===== src/rtl/pipe_stage_reg.sv =====
// pipe_stage_reg: inter-stage pipeline register with a valid/ready handshake,
// a two-entry skid buffer and a synchronous flush that inserts a bubble.
//
// Parameters:
//   CTRL_W  width of the control bundle; all-zero encodes a NOP
//   DATA_W  width of the data bundle
// Ports:
//   Clk        clock, rising edge
//   Rst_n      asynchronous active-low reset
//   In_valid   upstream presents an instruction
//   In_ready   stage can accept (registered, no path from Out_ready)
//   In_ctrl    control bundle in
//   In_data    data bundle in
//   Flush      squash all held entries and the current input
//   Out_valid  Out_ctrl/Out_data hold a live instruction
//   Out_ready  downstream accepts
//   Out_ctrl   control bundle out, forced to 0 while Out_valid=0
//   Out_data   data bundle out, don't-care while Out_valid=0
//   Occupancy  number of held entries (0, 1 or 2)
module pipe_stage_reg #(
  parameter int unsigned CTRL_W = 20,
  parameter int unsigned DATA_W = 192
) (
  input  logic              Clk,
  input  logic              Rst_n,
  input  logic              In_valid,
  output logic              In_ready,
  input  logic [CTRL_W-1:0] In_ctrl,
  input  logic [DATA_W-1:0] In_data,
  input  logic              Flush,
  output logic              Out_valid,
  input  logic              Out_ready,
  output logic [CTRL_W-1:0] Out_ctrl,
  output logic [DATA_W-1:0] Out_data,
  output logic [1:0]        Occupancy
);

  // State encoding equals the occupancy count. Main is valid in StOne and
  // StTwo; the skid entry is valid only in StTwo.
  typedef enum logic [1:0] {
    StEmpty = 2'd0,
    StOne   = 2'd1,
    StTwo   = 2'd2
  } state_e;

  state_e state_q, state_d;

  logic [CTRL_W-1:0] main_ctrl_q, main_ctrl_d;
  logic [DATA_W-1:0] main_data_q, main_data_d;
  logic [CTRL_W-1:0] skid_ctrl_q, skid_ctrl_d;
  logic [DATA_W-1:0] skid_data_q, skid_data_d;
  logic              in_ready_q, in_ready_d;

  logic accept;
  logic issue;

  assign accept = In_valid & in_ready_q;
  assign issue  = (state_q != StEmpty) & Out_ready;

  // State register
  always_ff @(posedge Clk or negedge Rst_n) begin
    if (!Rst_n) begin
      state_q <= StEmpty;
    end else begin
      state_q <= state_d;
    end
  end

  // Next-state logic
  always_comb begin
    state_d = state_q;
    if (Flush) begin
      state_d = StEmpty;
    end else begin
      unique case (state_q)
        StEmpty: if (accept) state_d = StOne;
        StOne: begin
          if (accept && !issue) begin
            state_d = StTwo;
          end else if (!accept && issue) begin
            state_d = StEmpty;
          end
        end
        StTwo:   if (issue) state_d = StOne;
        default: state_d = StEmpty;
      endcase
    end
  end

  // Entry datapath. Flush clears ctrl so a squashed slot reads as a NOP, but
  // leaves data untouched since it is don't-care once invalid.
  always_comb begin
    main_ctrl_d = main_ctrl_q;
    main_data_d = main_data_q;
    skid_ctrl_d = skid_ctrl_q;
    skid_data_d = skid_data_q;
    if (Flush) begin
      main_ctrl_d = '0;
      skid_ctrl_d = '0;
    end else begin
      unique case (state_q)
        StEmpty: begin
          if (accept) begin
            main_ctrl_d = In_ctrl;
            main_data_d = In_data;
          end
        end
        StOne: begin
          if (accept && issue) begin
            main_ctrl_d = In_ctrl;
            main_data_d = In_data;
          end else if (accept) begin
            skid_ctrl_d = In_ctrl;
            skid_data_d = In_data;
          end else if (issue) begin
            main_ctrl_d = '0;
          end
        end
        StTwo: begin
          // Skid is older than anything new, so it always refills main first.
          if (issue) begin
            main_ctrl_d = skid_ctrl_q;
            main_data_d = skid_data_q;
            skid_ctrl_d = '0;
          end
        end
        default: begin
          main_ctrl_d = '0;
          skid_ctrl_d = '0;
        end
      endcase
    end
  end

  // Ready is precomputed from the next state so it never depends
  // combinationally on Out_ready.
  assign in_ready_d = (state_d != StTwo);

  always_ff @(posedge Clk or negedge Rst_n) begin
    if (!Rst_n) begin
      main_ctrl_q <= '0;
      main_data_q <= '0;
      skid_ctrl_q <= '0;
      skid_data_q <= '0;
      in_ready_q  <= 1'b1;
    end else begin
      main_ctrl_q <= main_ctrl_d;
      main_data_q <= main_data_d;
      skid_ctrl_q <= skid_ctrl_d;
      skid_data_q <= skid_data_d;
      in_ready_q  <= in_ready_d;
    end
  end

  // Outputs
  always_comb begin
    Out_valid = (state_q != StEmpty);
    Out_ctrl  = Out_valid ? main_ctrl_q : '0;
    Out_data  = main_data_q;
    In_ready  = in_ready_q;
    Occupancy = state_q;
  end

endmodule


===== config.mk =====
export PLATFORM = ihp-sg13g2
export DESIGN_NAME = pipe_stage_reg
export DESIGN_NICKNAME = d
export VERILOG_FILES = /design/src/rtl/pipe_stage_reg.sv
export SDC_FILE = /design/constraint.sdc
export NUM_CORES = 1
export LEC_CHECK = 0
export BUFFER_PORTS_ARGS = -buffer_cell sg13g2_buf_2
export CAP_MARGIN = 0
export CELL_PAD_IN_SITES_DETAIL_PLACEMENT = 1
export CELL_PAD_IN_SITES_GLOBAL_PLACEMENT = 1
export CORE_MARGIN = 20
export CORE_UTILIZATION = 45
export CTS_CLUSTER_DIAMETER = 120
export CTS_CLUSTER_SIZE = 4
export DETAILED_ROUTE_END_ITERATION = 7
export PLACE_DENSITY = 0.8
export SYNTH_ARGS = -nofsm -noshare
export SYNTH_HDL_FRONTEND = slang
export SYNTH_SLANG_ARGS = --single-unit
export TNS_END_PERCENT = 5

===== constraint.sdc =====
create_clock -name Clk -period 1.4 [get_ports Clk]
set_input_delay 0.07 -clock Clk [delete_from_list [all_inputs] [get_ports Clk]]
set_output_delay 0.07 -clock Clk [all_outputs]
set_load 0.01 [all_outputs]

==> results of run 1 <==
-- state kept, by name, summed over array words and instances, names as in the netlist --
register     cells
Out_data       192
In_ready         1
skid_data_q    192
Occupancy        2
skid_ctrl_q     20
main_ctrl_q     20
-- through the flow --
step	setup TNS, ns	total power, mW
CTS	0	44.82
global placement	0	25.87
detailed placement	-0.2368	26.08
floorplan	0	23.66
global route	0	46.59
finish	0	45.57
-- routing by layer --
metal,vias up,wire length [um],global-route usage,part of all wire
Metal2,7727,60250,0.3611,0.59
Metal5,-,6,0,0.000058
Metal4,2,4222,0.007377,0.041
Metal1,6875,-,-,-
Metal3,434,38220,0.1717,0.37
-- cells by family after synthesis --
family / count (synthesis)
multiplexers: 596
flip-flops: 427
AO/OA/AOI/OAI: 88
buffers and inverters: 112
AND/OR/NAND/NOR: 77
-- repair_timing --
action / in CTS / in global routing
hold endpoints to repair: 425 / 0
setup buffers: 0 / 1
endpoints found under the setup margin: 25 / 241
cloned: 0 / 0
pin swaps: 0 / 1
hold buffers: 213 / 0
gates resized for setup: 5 / 13
-- worst max-delay path by stage --
| stage | end | start | slack (ns) |
|---|---|---|---|
| after floorplan | Out_data[100]$_DFFE_PN0P_ | Occupancy[0]$_DFF_PN0_ | 0.25 |
| after global placement | Out_data[121]$_DFFE_PN0P_ | In_valid | 0.09 |
| after detailed placement | Out_data[165]$_DFFE_PN0P_ | Occupancy[0]$_DFF_PN0_ | -0.04 |
| after CTS | skid_data_q[157]$_DFFE_PN0P_ | Occupancy[0]$_DFF_PN0_ | 0.0002 |
| after global routing | Out_data[18]$_DFFE_PN0P_ | In_ready$_DFF_PN1_ | 0.01 |
| final | main_ctrl_q[6]$_DFFE_PN0P_ | Occupancy[1]$_DFF_PN0_ | 0.06 |
-- cell usage after synthesis (all sizes together) --
cell type / number / area share
or2: 3 / 0.00079
buf: 88 / 0.033
nor2b: 42 / 0.011
nand2b: 1 / 0.00026
or3: 1 / 0.00037
and2: 3 / 0.00079
a21oi: 3 / 0.00095
a21o: 2 / 0.00074
nor4: 1 / 0.00032
nor3: 2 / 0.00053
a22oi: 21 / 0.0066
o21ai: 62 / 0.016
nand2: 22 / 0.0046
nor2: 2 / 0.00053
inv: 24 / 0.0038
mux2: 596 / 0.31
dfrbpq: 427 / 0.61
-- cell type report --
cell class	instances	area share
multi-input combinational	761	0.2522
clock inverter	1	0.0001112
clock buffer	129	0.1191
sequential	427	0.4273
timing repair buffer	884	0.1986
inverter	24	0.002779
-- power by group --
group / total [mW] / internal [mW] / switching [mW]
Clock: 18.6 / 13.3 / 5.32
Combinational: 5.24 / 3.02 / 2.23
Sequential: 21.7 / 20.3 / 1.40
-- worst max-delay path, cell delays in order, from the launching register on --
cell and delay (ns):
dfrbpq_2 0.22, buf_1 0.13, buf_1 0.22, buf_1 0.26, mux2_1 0.21, a22oi_1 0.10, o21ai_1 0.07
==> flow_summary.toml, run 1 <==
[clock_tree]
cts_tree = "done"
clk_latency_ns = 0.42
cts_sinks = 427
h-tree-depth = 4
cts_buffer_depth = 3
numCtsBuffers = 124
clk_pin_slew_ns = 0.02
cts-root-buf = "buf_8"

[worst_setup_path]
rrSetupSlack_ns = 0.06
regToRegEndpoint = "main_ctrl_q[6]$_DFFE_PN0P_"
end_kind = "register"
critical_path_arrival_ns = 1.63
cp_max_fo = 8
r2r-start = "Occupancy[1]$_DFF_PN0_"
critical_path_required_ns = 1.69
r2r_cells = 6
crit_type = "reg -> reg"
start_kind = "register"

[synth]
syn_inst = 1300
synth-compound-area-share = 0.02458
syn_nets = 1517
avgSynthCellArea_um2 = 26.54
synth_xor_area_frac = 0
synth_comb_area_leader = "multiplexers"
synth_area_mm2 = 0.03451
synth_warnings = 1
ys_types = 24
synthSimpleGateAreaFrac = 0.01935
ys_ff_latch = 427
seq_area_frac_synth = 0.6062
synth_mux_area_frac = 0.3134

[status]
failed_checks = "fanout limit"
status = "complete, but fails checks"

[drt]
routed_wl_um = 102700
ant_nets = 0
vias = 15040
wl_per_cell_um = 46.13
route.detailed.drc = 0
dr.pass1.iters = 5
viasPerCell = 6.756
drtIter0Drc = 919

[timing]
fmax_ghz = 0.7472
period_needed_ns = 1.338
setup_viol = 0
clock_skew_ns = 0.01234
finalCritPeriodShare = 0.9560
rsz0062_at_grt = "no"
finalHoldViolations = 0
slew_violations = 0
drv_fanout = 1
worst_slew_pin_slew_ns = 0.2785
slew_headroom = 0.8889
setup_ws_ns = 0.06165
fin_hold_ws_ns = 0.08188

[cells_and_area]
fillCellCount = 3942
final_common_cell = "mux2_1"
fin_cells = 2226
fin_util = 0.6507
final_cell_mix = "mux2_1 (595), buf_2 (481), dfrbpq_1 (425)"
seq_area_mm2 = 0.02092
final_area_mm2 = 0.04897
syn2layout_area_growth_pct = 41.89
diodes = 0
multi_input_area_mm2 = 0.01235
nets = 2439
drive_gt1_frac = 0.2947

[die]
nWellTaps = 0
die_h_um = 316.9
num_rows = 72
dieWidth_um = 316.9
ios = 433
start_util = 0.4586
core-area_mm2 = 0.07525
die_area_mm2 = 0.1004

[flow_run]
cap_viol_max_count = 0

[hold_path]
worstHoldStart = "Flush"
min_path_type = "in -> reg"
min_to = "In_ready$_DFF_PN1_"
hold_path_depth = 4

[power]
power_density_mw_per_mm2 = 930.6
p_leak_nw = 1951
peakVddDrop_mv = 13.50

[global_routing]
grt_pass1_vias = 15900
antenna_found_initial = 2
overflow = 0
grt_start_max_net_pins = 17
grtUsageTotal = 0.1298
grt_pass1_wl_um = 146500

[place]
pre_cts_ws_ns = -0.04372
dp_hpwl_um = 61320
place_congestion = 0.5984
dpl.cell_count = 1882
port_buffers = 432
placed_cell_area_mm2 = 0.03958
(Power assumes the default switching activity.)
==> run 2, diff against run 1 <==
Settings changed: PLACE_DENSITY 0.8 to unset, PLACE_DENSITY_LB_ADDON set to 0.1.
==> run 2 against run 1 <==
- the flow still finishes with violations (fanout limit)
- hold slack improved by 0.014 ns
- via count fell by 9.4%
- register-to-register slack barely moved
- die area did not move
- clock power fell by 3%
- routed wire length fell by 18%
- sequential cell count did not move
- first-iteration DRC count fell by 41%
- global-route usage fell by 2.2 points
- critical path type unchanged
- highest routed layer is now Metal4
==> flow_summary.toml, run 2 (same netlist as run 1, synthesis figures left out) <==
[place]
port_buffers = 432
place_congestion = 0.5841
dp_hpwl_um = 60520
placed_cell_area_mm2 = 0.03966

[timing]
slew_headroom = 0.8869
fmax_ghz = 0.7479
clock_skew_ns = 0.005818
slew_violations = 0
worst_slew_pin_slew_ns = 0.2837
finalHoldViolations = 0
setup_viol = 0
drv_fanout = 1
finalCritPeriodShare = 0.9551
period_needed_ns = 1.337
rsz0062_at_grt = "yes"

[die]
start_util = 0.4586
die_h_um = 316.9
core-area_mm2 = 0.07525
die_area_mm2 = 0.1004
nWellTaps = 0
ios = 433
num_rows = 72
dieWidth_um = 316.9

[clock_tree]
clk_latency_ns = 0.42
numCtsBuffers = 124
h-tree-depth = 4
cts-root-buf = "buf_8"
cts_sinks = 427
cts_buffer_depth = 3
cts_tree = "done"
clk_pin_slew_ns = 0.02

[power]
p_comb_frac = 0.111
p_switching_mw = 7.982
power_density_mw_per_mm2 = 908.1
swShare = 0.1789
p_clk_frac = 0.407
seq_power_share = 0.482
finalPower_mw = 44.62
internal_power_mw = 36.64
peakVddDrop_mv = 15.16
p_leak_nw = 1968

[flow_run]
cap_viol_max_count = 0

[global_routing]
grt.metal2_usage = 0.2709
grt_pass1_vias = 15550
grtUsageTotal = 0.1079
grt_pass1_wl_um = 125300
grt_start_max_net_pins = 17
use_metal4 = 0.003898
antenna_found_initial = 0
top_usage_layer = "Metal2"
metal3_usage = 0.1677
overflow = 0

[worst_setup_path]
start_kind = "register"
end_kind = "register"
path_cells = "inv_2, nand2_2, buf_4, buf_4, buf_1, mux2_1, mux2_1"
cp_slowest_cell = "dfrbpq_1"
critical_path_arrival_ns = 1.63
critPathMaxStageDelay_ns = 0.24
critical_path_required_ns = 1.69
crit_family = "buffers and inverters"
cp_max_fo = 8
critPathBufInv = 4
crit_type = "reg -> reg"

[cells_and_area]
multi_input_area_mm2 = 0.01238
fillCellCount = 3882
final_common_cell = "mux2_1"
seq_area_mm2 = 0.02092
drive_gt1_frac = 0.3067
final_area_mm2 = 0.04914
nets = 2437
diodes = 0
syn2layout_area_growth_pct = 42.41
final_cell_mix = "mux2_1 (596), buf_2 (484), dfrbpq_1 (426)"

[drt]
metal3_length_um = 35990
viasPerCell = 6.129
ant_nets = 0
drtIter0Drc = 538
wl_per_cell_um = 37.96
dr.pass1.iters = 4
metal2Wirelength_um = 46570
vias = 13630
routed_wl_um = 84420
route.detailed.drc = 0
wl_metal4_um = 1869

[hold_path]
min_path_type = "in -> async"

[status]
status = "complete, but fails checks"
failed_checks = "fanout limit"
[run 2: cell types whose count changed in the layout (fill, tap and decap cells not counted), sizes merged]
cell,before,now
dlygate4sd3,213,214
buf,800,797
[run 2: repair_timing]
action | in CTS | in global routing
pin swaps | 1 | 2
hold buffers | 214 | 0
endpoints found under the hold margin | 426 | 0
gates resized for setup | 19 | 18
setup endpoints to repair | 111 | 166
setup buffers | 0 | 1
[run 2: power by group through the flow]
| stage | Combinational, mW | Clock [mW] | Sequential, mW |
|---|---|---|---|
| final | 4.97 | 18.1 | 21.5 |
| after global routing | 5.35 | 18.8 | 21.7 |
| after CTS | 4.94 | 18.2 | 21.5 |
| after detailed placement | 4.52 | 0 | 21.6 |
| after global placement | 4.41 | 0 | 21.5 |
| after floorplan | 2.29 | 0 | 21.4 |
[run 2: final cells by class]
cell class | count | area share
Clock buffer | 129 | 0.1186
Clock inverter | 1 | 0.0001108
Inverter | 24 | 0.002695
Multi-Input combinational cell | 761 | 0.2518
Sequential cell | 427 | 0.4257
Timing Repair Buffer | 882 | 0.2010
[run 2: worst paths after layout]
kind                       cells past startpoint                       start                         end  slack [ns]
max                                            7      Occupancy[0]$_DFF_PN0_    Out_data[88]$_DFFE_PN0P_        0.06
min                                            2                       Rst_n    Out_data[50]$_DFFE_PN0P_         0.1
max reg2reg                                    7      Occupancy[0]$_DFF_PN0_    Out_data[88]$_DFFE_PN0P_        0.06
min reg2reg                                    2  skid_ctrl_q[4]$_DFFE_PN0P_  skid_ctrl_q[4]$_DFFE_PN0P_        0.30
max in group asynchronous                      5                       Rst_n   Out_data[127]$_DFFE_PN0P_        0.73
min in group Clk                               5                    In_valid      Occupancy[0]$_DFF_PN0_        0.10
[run 2: through the flow]
step                setup slack (ns)  instances   TNS, ns  hold WS [ns]    util
floorplan                     0.2464       1300         0        0.1656       -
global placement            -0.02947       1876   -0.2830        0.2352  0.5267
detailed placement           -0.1873       1879    -3.839        0.2460  0.5270
CTS                         0.005024       2223         0       0.05223  0.6520
global route               -0.009410       2224  -0.01858       0.05401  0.6531
finish                       0.06285       2224         0       0.09590  0.6531
[run 2: layer usage]
layer | up-vias | share of wire
Metal4 | 0 | 0.022
Metal1 | 6857 | -
Metal2 | 6608 | 0.55
Metal5 | - | 0
Metal3 | 165 | 0.43
==> run 3, diff against run 2 <==
Settings changed: CTS_BUF_LIST set to sg13g2_buf_16.
==> run 3 against run 2 <==
- cell area is essentially flat
- sequential cell count unchanged
- fmax is 1.5% lower
- via count barely moved
- non-clock buffer count down 1
- utilization barely moved
- sequential power about the same
- largest power group unchanged
- highest routed layer is now Metal5
- clock-buffer cell count stayed put
- the run still ends with fanout limit unresolved
- die area unchanged
==> flow_summary.toml, run 3 (same netlist as run 1, synthesis figures left out) <==
[timing]
slew_headroom = 0.8909
timing.setup.tns_ns = 0
worst_slew_pin_slew_ns = 0.2736
clock_skew_ns = 0.008333
setup_viol = 0
finalCritPeriodShare = 0.9700
drv_fanout = 1
period_needed_ns = 1.358
fin_hold_ws_ns = 0.06599
finalHoldViolations = 0
rsz0062_at_grt = "no"
fmax_ghz = 0.7364
slew_violations = 0

[worst_setup_path]
end_kind = "register"
crit_family = "buffers and inverters"
critPathBufInv = 6
crit_type = "in -> reg"
cp_slowest_cell = "dlygate4sd3_1"
path_cells = "dlygate4sd3_1, buf_2, or2_1, nor4_2, buf_4, buf_16, buf_4, buf_2, mux2_1"
critPathMaxStageDelay_ns = 0.36
critical_path_arrival_ns = 1.57
start_kind = "input pin"
critical_path_required_ns = 1.61
cp_max_fo = 8

[die]
start_util = 0.4586
die_area_mm2 = 0.1004
num_rows = 72
nWellTaps = 0
dieWidth_um = 316.9
core-area_mm2 = 0.07525
die_h_um = 316.9
ios = 433

[place]
port_buffers = 432
dpl.cell_count = 1879
place_congestion = 0.5841
dp_hpwl_um = 60520

[clock_tree]
clk_pin_slew_ns = 0.02
cts-root-buf = "buf_16"
clk_latency_ns = 0.33
h-tree-depth = 4
cts_tree = "done"
cts_sinks = 427
cts_buffer_depth = 3
numCtsBuffers = 124

[power]
peakVddDrop_mv = 15.23
p_leak_nw = 1969
power_density_mw_per_mm2 = 909.3
finalPower_mw = 44.67

[cells_and_area]
final_cell_mix = "mux2_1 (596), buf_2 (482), dfrbpq_1 (425)"
fin_cells = 2223
fin_util = 0.6528
syn2layout_area_growth_pct = 42.35
diodes = 0
drive_gt1_frac = 0.3027
nets = 2436
final_common_cell = "mux2_1"

[global_routing]
grt_start_max_net_pins = 17
grt_pass1_wl_um = 125600
grt_pass1_vias = 15590
overflow = 0
grtUsageTotal = 0.1082
top_usage_layer = "Metal2"
antenna_found_initial = 0
grt.metal2_usage = 0.2709
metal3_usage = 0.1678
use_metal4 = 0.004862

[drt]
wl_per_cell_um = 38.10
route.detailed.drc = 0
viasPerCell = 6.126
dr.pass1.iters = 4
vias = 13620
drtIter0Drc = 547
ant_nets = 0
routed_wl_um = 84700

[hold_path]
min_path_type = "in -> reg"

[status]
status = "complete, but fails checks"
failed_checks = "fanout limit"

[flow_run]
cap_viol_max_count = 0
run 3: cell types whose count changed in the layout (fill, tap and decap cells not counted), moves of 2 or more:
cell	change
nor2b_1	+5
buf_4	-2
buf_1	+3
buf_2	-2
nor2b_2	-5
run 3: worst min-delay path, delay by kind of cell:
family,cells,cell delay [ns]
buffers and inverters,1,0.06
multiplexers,2,0.20
run 3: repair_timing:
item,in CTS,in global routing
setup endpoints to repair,93,164
endpoints found under the hold margin,347,0
pin swaps,1,2
hold buffers,213,0
resized for setup,11,16
setup buffers,0,1
run 3: stage by stage:
stage	worst slack, ns	area [um2]
6_report	0.04204	49120
5_1_grt	0.004976	49120
4_1_cts	-0.01996	49040
3_5_place_dp	-0.1873	39660
3_3_place_gp	-0.02947	39640
2_1_floorplan	0.2464	34510
run 3: final timing paths:
path	cells past startpoint	startpoint	slack [ns]	end
setup / recovery	9	Flush	0.04	skid_data_q[152]$_DFFE_PN0P_
hold / removal	3	In_data[181]	0.07	Out_data[181]$_DFFE_PN0P_
setup reg to reg	8	Occupancy[1]$_DFF_PN0_	0.07	Out_data[42]$_DFFE_PN0P_
hold reg to reg	2	skid_ctrl_q[4]$_DFFE_PN0P_	0.30	skid_ctrl_q[4]$_DFFE_PN0P_
max in group asynchronous	5	Rst_n	0.64	Out_data[73]$_DFFE_PN0P_
min in group asynchronous	2	Rst_n	0.19	Out_data[50]$_DFFE_PN0P_
run 3: layout make-up:
type | count | area (um2)
clock buffer | 129 | 5851
clock inverter | 1 | 5.443
fill | 3894 | 26130
inverter | 24 | 132.5
multi-input combinational | 761 | 12350
sequential | 427 | 20920
timing repair buffer | 881 | 9861
run 3: power breakdown:
part | internal (mW) | switching, mW
registers | 20.3 | 1.16
clock network | 13.3 | 4.88
logic | 3.04 | 1.92
run 3: per-layer routing:
metal | up-vias | wire length [um]
Metal1 | 6855 | -
Metal2 | 6594 | 46510
Metal3 | 166 | 35980
Metal4 | 2 | 2178
Metal5 | - | 21
